**src/rtl/multicycle_control.sv**
```systemverilog
// Multi-cycle RV32I sequencer: steps each instruction through fetch, decode,
// execute, memory and write-back, with a memory-ready timeout trap and a retire counter.
//
// state   | meaning
// FETCH   | load instruction register
// DECODE  | read register bank, latch opcode, reject illegal opcodes
// EXECUTE | select ALU B operand
// MEM     | hold data-memory strobe until mem_ready or timeout
// WB      | write back result, advance PC, count retirement
// TRAP    | sticky illegal/timeout halt, left only by rst
module multicycle_control #(
   parameter int WAIT_MAX = 15,
   parameter int CNT_W    = 32
) (
   input  logic             clk,
   input  logic             rst,
   input  logic [6:0]       opcode,
   input  logic             mem_ready,
   output logic             pc_wr,
   output logic             ir_wr,
   output logic             reg_rd,
   output logic             reg_wr,
   output logic             mem_rd,
   output logic             mem_wr,
   output logic [1:0]       s_mux_b,
   output logic [1:0]       s_mux_c,
   output logic [2:0]       state,
   output logic             illegal,
   output logic [CNT_W-1:0] retired
);

   typedef enum logic [2:0] {
      S_FETCH   = 3'd0,
      S_DECODE  = 3'd1,
      S_EXECUTE = 3'd2,
      S_MEM     = 3'd3,
      S_WB      = 3'd4,
      S_TRAP    = 3'd5
   } state_t;

   localparam logic [6:0] OP_R     = 7'b0110011;
   localparam logic [6:0] OP_I     = 7'b0010011;
   localparam logic [6:0] OP_LOAD  = 7'b0000011;
   localparam logic [6:0] OP_STORE = 7'b0100011;
   localparam logic [7:0] WAIT_LAST = 8'(WAIT_MAX - 1);

   state_t     st, nxt_st;
   logic [6:0] op_q, nxt_op;
   logic [7:0] wait_cnt, nxt_wait;

   logic       d_pc_wr, d_ir_wr, d_reg_rd, d_reg_wr, d_mem_rd, d_mem_wr, d_illegal;
   logic [1:0] d_s_mux_b, d_s_mux_c;

   function automatic logic is_legal(input logic [6:0] op);
      return (op == OP_R) || (op == OP_I) || (op == OP_LOAD) || (op == OP_STORE);
   endfunction

   always_comb begin
      nxt_st   = st;
      nxt_op   = op_q;
      nxt_wait = wait_cnt;
      case (st)
         S_FETCH:   nxt_st = S_DECODE;
         S_DECODE: begin
            nxt_op = opcode;
            nxt_st = is_legal(opcode) ? S_EXECUTE : S_TRAP;
         end
         S_EXECUTE: begin
            nxt_wait = 8'd0;
            nxt_st   = ((op_q == OP_LOAD) || (op_q == OP_STORE)) ? S_MEM : S_WB;
         end
         S_MEM: begin
            if (mem_ready)
               nxt_st = S_WB;
            else if (wait_cnt == WAIT_LAST)
               nxt_st = S_TRAP;
            else
               nxt_wait = wait_cnt + 8'd1;
         end
         S_WB:      nxt_st = S_FETCH;
         default:   nxt_st = S_TRAP;
      endcase
   end

   // Outputs are decoded from the next state so the registered copies track the
   // state register exactly, keeping them Moore with no input-to-output path.
   always_comb begin
      d_ir_wr   = (nxt_st == S_FETCH);
      d_reg_rd  = (nxt_st == S_DECODE);
      d_mem_rd  = (nxt_st == S_MEM) && (nxt_op == OP_LOAD);
      d_mem_wr  = (nxt_st == S_MEM) && (nxt_op == OP_STORE);
      d_pc_wr   = (nxt_st == S_WB);
      d_reg_wr  = (nxt_st == S_WB) && (nxt_op != OP_STORE);
      d_s_mux_c = ((nxt_st == S_WB) && (nxt_op == OP_LOAD)) ? 2'b01 : 2'b00;
      d_illegal = (nxt_st == S_TRAP);
      d_s_mux_b = 2'b00;
      if ((nxt_st == S_EXECUTE) || (nxt_st == S_MEM)) begin
         if (nxt_op == OP_STORE)
            d_s_mux_b = 2'b10;
         else if (nxt_op != OP_R)
            d_s_mux_b = 2'b01;
      end
   end

   // ir_wr is a pure FETCH decode, so it is already high in the reset state.
   always_ff @(posedge clk) begin
      if (rst) begin
         st       <= S_FETCH;
         op_q     <= 7'd0;
         wait_cnt <= 8'd0;
         retired  <= '0;
         ir_wr    <= 1'b1;
         reg_rd   <= 1'b0;
         mem_rd   <= 1'b0;
         mem_wr   <= 1'b0;
         pc_wr    <= 1'b0;
         reg_wr   <= 1'b0;
         s_mux_b  <= 2'b00;
         s_mux_c  <= 2'b00;
         illegal  <= 1'b0;
      end else begin
         st       <= nxt_st;
         op_q     <= nxt_op;
         wait_cnt <= nxt_wait;
         if (st == S_WB)
            retired <= retired + 1'b1;
         ir_wr    <= d_ir_wr;
         reg_rd   <= d_reg_rd;
         mem_rd   <= d_mem_rd;
         mem_wr   <= d_mem_wr;
         pc_wr    <= d_pc_wr;
         reg_wr   <= d_reg_wr;
         s_mux_b  <= d_s_mux_b;
         s_mux_c  <= d_s_mux_c;
         illegal  <= d_illegal;
      end
   end

   assign state = st;

endmodule
```
**config.mk**
```make
export PLATFORM = asap7
export DESIGN_NAME = multicycle_control
export DESIGN_NICKNAME = d
export VERILOG_FILES = /design/src/rtl/multicycle_control.sv
export SDC_FILE = /design/constraint.sdc
export NUM_CORES = 1
export LEC_CHECK = 0
export BUFFER_PORTS_ARGS = -buffer_cell BUFx2_ASAP7_75t_R
export CORE_MARGIN = 2
export CORE_UTILIZATION = 35
export CORNER = WC
export CTS_CLUSTER_SIZE = 16
export DETAILED_ROUTE_END_ITERATION = 10
export PLACE_DENSITY_LB_ADDON = 0.2
export SLEW_MARGIN = 20
export SYNTH_ARGS = -nofsm -noshare
export SYNTH_HDL_FRONTEND = slang
export SYNTH_SLANG_ARGS = --single-unit
export TNS_END_PERCENT = 1
```
**constraint.sdc**
```tcl
# times in ps, capacitances in fF
create_clock -name clk -period 570 [get_ports clk]
set_clock_uncertainty 5 [all_clocks]
set_input_delay 28.5 -clock clk [delete_from_list [all_inputs] [get_ports clk]]
set_output_delay 28.5 -clock clk [all_outputs]
set_load 1 [all_outputs]
```
Word level (Yosys, flattened, before mapping)
Cells that the tools add are included.

Memory bits (writable): 0. Input port bits: 10. Output and inout bits: 46. ROM bits: 0. Logic and storage cells: 66. Memories kept: 0. Register bits: 61. Latch bits: 0.

Bitwise operators: 1. Add/subtract/negate cells: 2. Mux-type cells: 12. Shift operators: 0. Equal/unequal tests: 22. Multiply operators: 0. Reduce and logical (&&, ||, !) cells: 15. Divide/modulo/power cells: 0. Magnitude comparators: 0.

Operators by type and width (number): $add A32 B1 Y32 const B (1); $eq A7 B6 Y1 const B (4); $eq A7 B2 Y1 const B (3); $mux W8 (2); $pmux W8 S2 (1); $pmux W3 S5 (1); $ne A7 B6 Y1 const B (2); $eq A3 B2 Y1 const B (4); $mux W3 (4); $eq A3 B3 Y1 const B (3); $add A8 B1 Y8 const B (1); $eq A8 B4 Y1 const B (1); $eq A7 B5 Y1 const B (1); $mux W7 (1); $eq A3 B1 Y1 const B (2); $logic_not A3 Y1 (2); $logic_or A1 B1 Y1 (5); $logic_and A1 B1 Y1 (4); $ne A2 B2 Y1 const B (2); $reduce_and A3 Y1 (1); $reduce_or A3 Y1 (1); $mux W1 (2); $mux W2 (1); $reduce_bool A2 Y1 (1); 2 further kinds (2).

Logic depth before layout (Yosys ltp)
Gate-level depths: netlist of the first run.

Depth in word-level cells: 10. Mapped depth: 8. Depth with buffers taken out: 5.

Worst setup path before layout of the first run
No wires, ideal clock.

Kind: reg-to-reg. Start: register retired[5]. End: register retired[12]. Path buffers: 2. Setup time: 27.3 ps. Arrival: 431.8 ps. Path slack: 105.9 ps. Clock period less this slack: 464.1 ps. Required time: 537.7 ps. Stages on the path, launching flop included: 8. Cells stage by stage: DFFHQNx1 -> OR5x1 -> OR5x1 -> BUFx3 -> OR3x1 -> NAND2x1 -> OA211x2 -> BUFx3.

Word-level cells in the longest chain between the ends: 1.

Ends and longest elaborated chain: start, declared (RTL line 29) `output logic [CNT_W-1:0] retired`; start signal, assigned (RTL line 126) `retired <= retired + 1'b1;`; $add A32 B1 Y32 (RTL line 126).

Every way passes these cells. A chain may end at the register's enable or synchronous reset.

Worst setup path after layout of the first run
Start: register retired[6]. End: register retired[17].

The elaborated chain is that of the path after synthesis.

==> reports/results.txt, run 1 <==
Outcome - finished, final reports clean
CP Data Arrival Time - 570 ps
Global router's overall resource usage - 0.0494
Post-DRT Antenna Nets - 0
WP data required - 637 ps
Max_cap viols - 0
#FFs+latches synth - 60
Mean Syn Cell Area - 0.124 um^2
Min-Delay Path Class - in2reg
Period Utilization, post-route - 0.882
Clock Path Buffers - 2
CP max FO - 8
Gpl congestion - 0.556
Clock power frac - 0.458
Min-delay src - rst
RSZ-0062 raised after global routing - no
Leading cell type in the layout, fill and taps excluded - BUFx2
Gr ovfl total - 0
Total vias in the final route - 3141
Psw - 0.0498 mW
Post-detail-place hpwl - 693 um
Syn. warnings - 1
Avg Vias per Cell - 6.21
Peak supply drop - 2610 uV
Cell row count - 41
Final Critical Period - 503 ps
Area delta synth->final - 18.4%
DR DRC count - 0
Hold Path Stages - 4
Gate power share - 0.086
Htree depth - 3
Post-Place Worst Slack - 65.0 ps
Worst-Margin Slew - 192 ps
First-pass GRT wire length - 1470 um
Clock sinks - 60
Leak pwr - 711 nW
Total Die Area - 235 um^2
Ports - 56
Crit start category - register
R2R setup slack - 67 ps
Reg2reg end - retired[17]$_SDFFE_PP0P_
Synth Cell Area - 44.8 um^2
Starting density of the core - 0.360
Relative slew margins - 0.399
Seq/Total Area, Yosys - 0.390
Final hold vios - 0
Commonest cells after routing, fill and taps aside - 71 x BUFx2, 60 x DFFHQNx1, 54 x INVx1, 28 x AND2x2, 26 x OR3x1
CTS tree - built
Sw frac - 0.221
Routed WL - 917 um
Worst Reg2Reg Path Length in Cells - 6
Drt initial violations - 76
Synth cell types - 29
FMAX - 1990 MHz
Post-CTS sizing - 0
Height of the chip - 15.3 um
Width of the die - 15.3 um
Synth Instances - 362
# setup viols final - 0
Critical path launch point - retired[6]$_SDFFE_PP0P_
Critical R2R Launch - retired[6]$_SDFFE_PP0P_
Crit end category - register
Number of global-route vias before repair - 2890
Final Max Slew Viols - 0
Largest net degree at the start of global routing - 38
Routed wire per std cell - 1.81 um
Core Area - 124 um^2
Net count reported at finish - 429
Clk Latency, worst-skew pair - 91 ps
Fin worst setup slack - 67.3 ps
Antenna cells - 0
I/O Buffers - 54
Proportion of layout cells with a drive suffix above 1 - 0.344
Power per Cell Area - 4250 nW/um^2
Total negative slack - 0 ps
Clock slew seen by the registers of the worst setup and hold paths - 31 ps
Sequential share of power - 0.456
Mapped Nets - 372
TritonCTS Buffers - 9
Detailed Routing Iterations Pass 1 - 3
Critical path class - reg2reg
Root buffer cell - BUFx4
Crit path to - retired[17]$_SDFFE_PP0P_
Internal - 0.175 mW
==> cell families (layout without fill, tap and decap cells) <==
group                     count (synthesis)  in the layout  synth area share
DFF                                      60             60             0.390
xor gates and xnor gates                 19             19            0.0726
other                                     1              1          0.000976
buffers and inverters                    82            144            0.0976
and+or+nand+nor                         157            157             0.331
AOI/OAI and AO/OA                        43             43             0.107
==> worst max-delay path: stages, from the launching register on <==
cell and delay (ps):
DFFHQNx1 106, OR5x1 83, OR5x1 106, BUFx2 61, OR4x1 70, XNOR2x1 21
AND2x2 31
==> power groups by stage <==
stage / registers (mW) / clock network [mW] / logic [mW]
2_1_floorplan: 0.106 / 0 / 0.0154
3_3_place_gp: 0.107 / 0 / 0.0188
3_5_place_dp: 0.107 / 0 / 0.0188
4_1_cts: 0.103 / 0.105 / 0.0195
5_1_grt: 0.103 / 0.109 / 0.0207
6_report: 0.103 / 0.103 / 0.0194
==> how the worst min path moves through the flow <==
stage | to | slack, ps
after floorplan | wait_cnt[5]$_SDFFE_PP0P_ | 56
after global placement | wait_cnt[5]$_SDFFE_PP0P_ | 68
after detailed placement | wait_cnt[4]$_SDFFE_PP0P_ | 68
after CTS | wait_cnt[0]$_SDFFE_PP0P_ | 2
after global routing | ir_wr$_SDFF_PP1_ | 0.3
final | wait_cnt[0]$_SDFFE_PP0P_ | 4
==> final cells by class <==
type                    count  area (um^2)
clock buffers              14         2.32
clock inverters             2        0.175
well taps                  82         2.39
fillers                   655         71.3
multi-input cells         219         22.9
inverters                  57         2.54
repair buffers             71         5.18
flip-flops and latches     60         17.5
tie cells                   1       0.0437
==> layer usage <==
layer	vias up	wire length (um)	track usage
M1	1312	-	-
M2	1642	414	0.117
M3	146	400	0.0857
M4	41	69	0.0194
M5	0	33	0.0209
M6	0	0	0
M7	-	0	0
==> Yosys cell counts <==
| library cell | n | area [um^2] |
|---|---|---|
| DFFHQNx1 | 60 | 17.5 |
| NOR2x1 | 8 | 0.700 |
| NAND3x1 | 1 | 0.160 |
| AND3x1 | 22 | 1.92 |
| INVx1 | 55 | 2.41 |
| AOI21x1 | 6 | 0.700 |
| AO221x1 | 1 | 0.146 |
| OR4x1 | 23 | 2.35 |
| OR2x2 | 6 | 0.525 |
| TIELOx1 | 1 | 0.0437 |
| OA21x2 | 3 | 0.306 |
| INVx2 | 2 | 0.117 |
| AND5x1 | 2 | 0.233 |
| BUFx3 | 2 | 0.175 |
| XNOR2x2 | 5 | 0.802 |
| OR5x1 | 10 | 1.17 |
| OAI21x1 | 7 | 0.816 |
| OA211x2 | 12 | 1.40 |
| NOR3x1 | 2 | 0.321 |
| BUFx2 | 23 | 1.68 |
| AO21x1 | 12 | 1.05 |
| AOI211x1 | 1 | 0.175 |
| AND2x2 | 28 | 2.45 |
| AND4x1 | 9 | 0.919 |
| OR3x1 | 26 | 2.27 |
| OA31x2 | 1 | 0.219 |
| XNOR2x1 | 14 | 2.45 |
| NAND2x1 | 19 | 1.66 |
| AND2x4 | 1 | 0.146 |
==> registers in the layout, indices dropped and copies added (netlist names) <==
register / count
reg_rd: 1
wait_cnt: 8
op_q: 7
illegal: 1
pc_wr: 1
mem_rd: 1
ir_wr: 1
mem_wr: 1
s_mux_b: 2
state: 3
reg_wr: 1
retired: 32
s_mux_c: 1
==> per-stage QoR <==
step	hold slack, ps	power [mW]	cells	area, um^2	utilization
floorplan	56.1	0.122	362	44.8	-
global placement	67.7	0.125	482	50.0	0.402
detailed placement	67.9	0.125	482	50.0	0.402
CTS	1.83	0.227	505	53.0	0.426
global route	0.321	0.232	506	53.0	0.426
finish	3.86	0.225	506	53.0	0.426
==> timing repair <==
| item | in CTS | in global routing |
|---|---|---|
| hold endpoints to repair | 10 | 1 |
| setup buffers | 0 | 0 |
| hold buffers | 7 | 1 |
| endpoints found under the setup margin | 0 | 0 |
Note: power is estimated with default switching activity, not from simulation.
==> run 2: changes to the inputs <==
--- a/config.mk
+++ b/config.mk
@@ -7,7 +7,7 @@
 export LEC_CHECK = 0
 export BUFFER_PORTS_ARGS = -buffer_cell BUFx2_ASAP7_75t_R
 export CORE_MARGIN = 2
-export CORE_UTILIZATION = 35
+export CORE_UTILIZATION = 55
 export CORNER = WC
 export CTS_CLUSTER_SIZE = 16
 export DETAILED_ROUTE_END_ITERATION = 10
==> run 2 against run 1 <==
Net effect:
- sequential power hardly changed
- via count is 3.2% higher
- cell count is 3.0% lower
- critical path depth stayed put
- register-to-register slack better by 5 ps
- non-clock buffer count is 3 higher
- fmax is 1.0% higher
- worst setup slack better by 5.1 ps
- first-iteration DRC count is 50% higher
- count of clock-buffer cells in the layout stayed put
- sequential cell count stayed put
- design area is 2.1% lower
- critical path type unchanged
- largest power group unchanged
==> reports/results.txt, run 2 (same netlist as run 1, synthesis figures left out) <==
Outcome - finished, final reports clean (unchanged)
Cell row count - 32 (was 41)
Crit end category - register (unchanged)
Hold Path Stages - 5 (was 4)
Gpl congestion - 0.567 (was 0.556)
Crit start category - register (unchanged)
Worst Reg2Reg Path Length in Cells - 6 (unchanged)
Biggest regs - retired x32, wait_cnt x8, op_q x7 (unchanged)
M3 WL post-DR - 402 um (was 400 um)
Clock sinks - 60 (unchanged)
Routed wire per std cell - 1.78 um (was 1.81 um)
Antenna cells - 0 (unchanged)
Worst-Margin Slew - 190 ps (was 192 ps)
R2R setup slack - 72 ps (was 67 ps)
Clock slew seen by the registers of the worst setup and hold paths - 50 ps (was 31 ps)
Commonest cells after routing, fill and taps aside - 84 x BUFx2, 60 x DFFHQNx1, 54 x INVx1, 28 x AND2x2, 26 x OR3x1 (was 71 x BUFx2, 60 x DFFHQNx1, 54 x INVx1, 28 x AND2x2, 26 x OR3x1)
CP Data Arrival Time - 566 ps (was 570 ps)
Final Critical Period - 498 ps (was 503 ps)
Starting density of the core - 0.578 (was 0.360)
Number of global-route vias before repair - 2928 (was 2890)
Leak pwr - 692 nW (was 711 nW)
DR DRC count - 0 (unchanged)
Max_cap viols - 0 (unchanged)
Root buffer cell - BUFx2 (was BUFx4)
Drt initial violations - 114 (was 76)
Core Area - 77.4 um^2 (was 124 um^2)
Area delta synth->final - 15.8% (was 18.4%)
Global router's overall resource usage - 0.0633 (was 0.0494)
First-pass GRT wire length - 1390 um (was 1470 um)
Min-delay src - rst (unchanged)
Min-Delay Path Class - in2reg (unchanged)
M4 wire length - 87 um (was 69 um)
Relative slew margins - 0.405 (was 0.399)
Power per Cell Area - 3740 nW/um^2 (was 4250 nW/um^2)
Avg Vias per Cell - 6.60 (was 6.21)
Fillers - 429 (was 655)
Width of the die - 13.0 um (was 15.3 um)
CTS tree - built (unchanged)
Critical R2R Launch - retired[5]$_SDFFE_PP0P_ (was retired[6]$_SDFFE_PP0P_)
Peak supply drop - 1490 uV (was 2610 uV)
Leading cell type in the layout, fill and taps excluded - BUFx2 (unchanged)
Htree depth - 3 (unchanged)
FMAX - 2010 MHz (was 1990 MHz)
I/O Buffers - 54 (unchanged)
Critical path class - reg2reg (unchanged)
Total vias in the final route - 3240 (was 3141)
Routed WL - 874 um (was 917 um)
Period Utilization, post-route - 0.873 (was 0.882)
Total Die Area - 170 um^2 (was 235 um^2)
Gr ovfl total - 0 (unchanged)
# setup viols final - 0 (unchanged)
Max reg flops - 32 (unchanged)
Total negative slack - 0 ps (unchanged)
Proportion of layout cells with a drive suffix above 1 - 0.349 (was 0.344)
Final Util - 0.670 (was 0.426)
Detailed Routing Iterations Pass 1 - 4 (was 3)
Height of the chip - 13.0 um (was 15.3 um)
Reg2reg end - retired[26]$_SDFFE_PP0P_ (was retired[17]$_SDFFE_PP0P_)
Final hold vios - 0 (unchanged)
Post-CTS setup buffers - 0 (unchanged)
TritonCTS Buffers - 9 (unchanged)
Clock Path Buffers - 2 (unchanged)
Largest net degree at the start of global routing - 32 (was 38)
Final Max Slew Viols - 0 (unchanged)
Net count reported at finish - 432 (was 429)
CP max FO - 12 (was 8)
RSZ-0062 raised after global routing - no (unchanged)
DRT M2 WL - 366 um (was 414 um)
Clk Latency, worst-skew pair - 95 ps (was 91 ps)
Post-detail-place hpwl - 657 um (was 693 um)
Post-DRT Antenna Nets - 0 (unchanged)
WP data required - 638 ps (was 637 ps)
WHS Endpoint - wait_cnt[0]$_SDFFE_PP0P_ (unchanged)
Most flops, register - retired (unchanged)
Ports - 56 (unchanged)
==> run 2: cell count changes in the layout (fill, tap and decap cells not counted) <==
cell	before	now
BUFx4	9	0
BUFx2	71	84
INVx5	1	0
BUFx24	2	1
BUFx4f	1	3
BUFx10	2	0
INVx3	1	2
==> run 2: per-layer routing <==
| metal | track usage | vias to the layer above | part of all wire |
|---|---|---|---|
| M1 | - | 1313 | - |
| M2 | 0.148 | 1711 | 0.42 |
| M3 | 0.117 | 178 | 0.46 |
| M4 | 0.0336 | 38 | 0.10 |
| M5 | 0.0112 | 0 | 0.019 |
| M6 | 0 | 0 | 0 |
| M7 | 0 | - | 0 |
==> run 2: worst max-delay path, stage by stage, from the launching register on <==
cell	delay, ps
DFFHQNx1	116
OR5x1	80
OR5x1	91
BUFx2	62
OR4x1	68
XNOR2x1	21
AND2x2	31
==> run 2: how the worst max path moves through the flow <==
| stage | start | end | slack [ps] |
|---|---|---|---|
| after floorplan | retired[5]$_SDFFE_PP0P_ | retired[12]$_SDFFE_PP0P_ | 106 |
| after global placement | retired[5]$_SDFFE_PP0P_ | retired[26]$_SDFFE_PP0P_ | 94 |
| after detailed placement | retired[5]$_SDFFE_PP0P_ | retired[14]$_SDFFE_PP0P_ | 83 |
| after CTS | retired[5]$_SDFFE_PP0P_ | retired[12]$_SDFFE_PP0P_ | 74 |
| after global routing | retired[5]$_SDFFE_PP0P_ | retired[26]$_SDFFE_PP0P_ | 56 |
| final | retired[5]$_SDFFE_PP0P_ | retired[26]$_SDFFE_PP0P_ | 72 |
==> run 2: what timing repair did <==
action / CTS / global route
gates resized for setup: 0 / 0
hold buffers: 10 / 3
endpoints found under the hold margin: 13 / 3
==> run 2: through the flow <==
step	area [um^2]	instances	hold slack [ps]	worst slack (ps)	total power, mW
after floorplan	44.8	362	56.1	106	0.122
after global placement	49.3	462	67.3	93.6	0.125
after detailed placement	49.3	462	67.2	83.5	0.125
after CTS	51.7	488	0.0361	74.1	0.194
after global routing	51.9	491	17.1	55.5	0.199
final	51.9	491	22.1	72.4	0.194
==> run 2: area by class of cell <==
type / instances / area [um^2] / area share
Tie cell: 1 / 0.0437 / 0.000843
Clock buffer: 14 / 1.52 / 0.0292
Clock inverter: 2 / 0.146 / 0.00281
Tap cell: 64 / 1.87 / 0.0360
Inverter: 57 / 2.54 / 0.0489
Multi-Input combinational cell: 219 / 22.9 / 0.441
Sequential cell: 60 / 17.5 / 0.337
Timing Repair Buffer: 74 / 5.39 / 0.104
==> run 2: where the power goes <==
part	leakage, nW	switching, mW	internal [mW]
sequential	155	0.00163	0.101
combinational	511	0.0101	0.00903
clock	27.1	0.0360	0.0360
total	692	0.0477	0.146
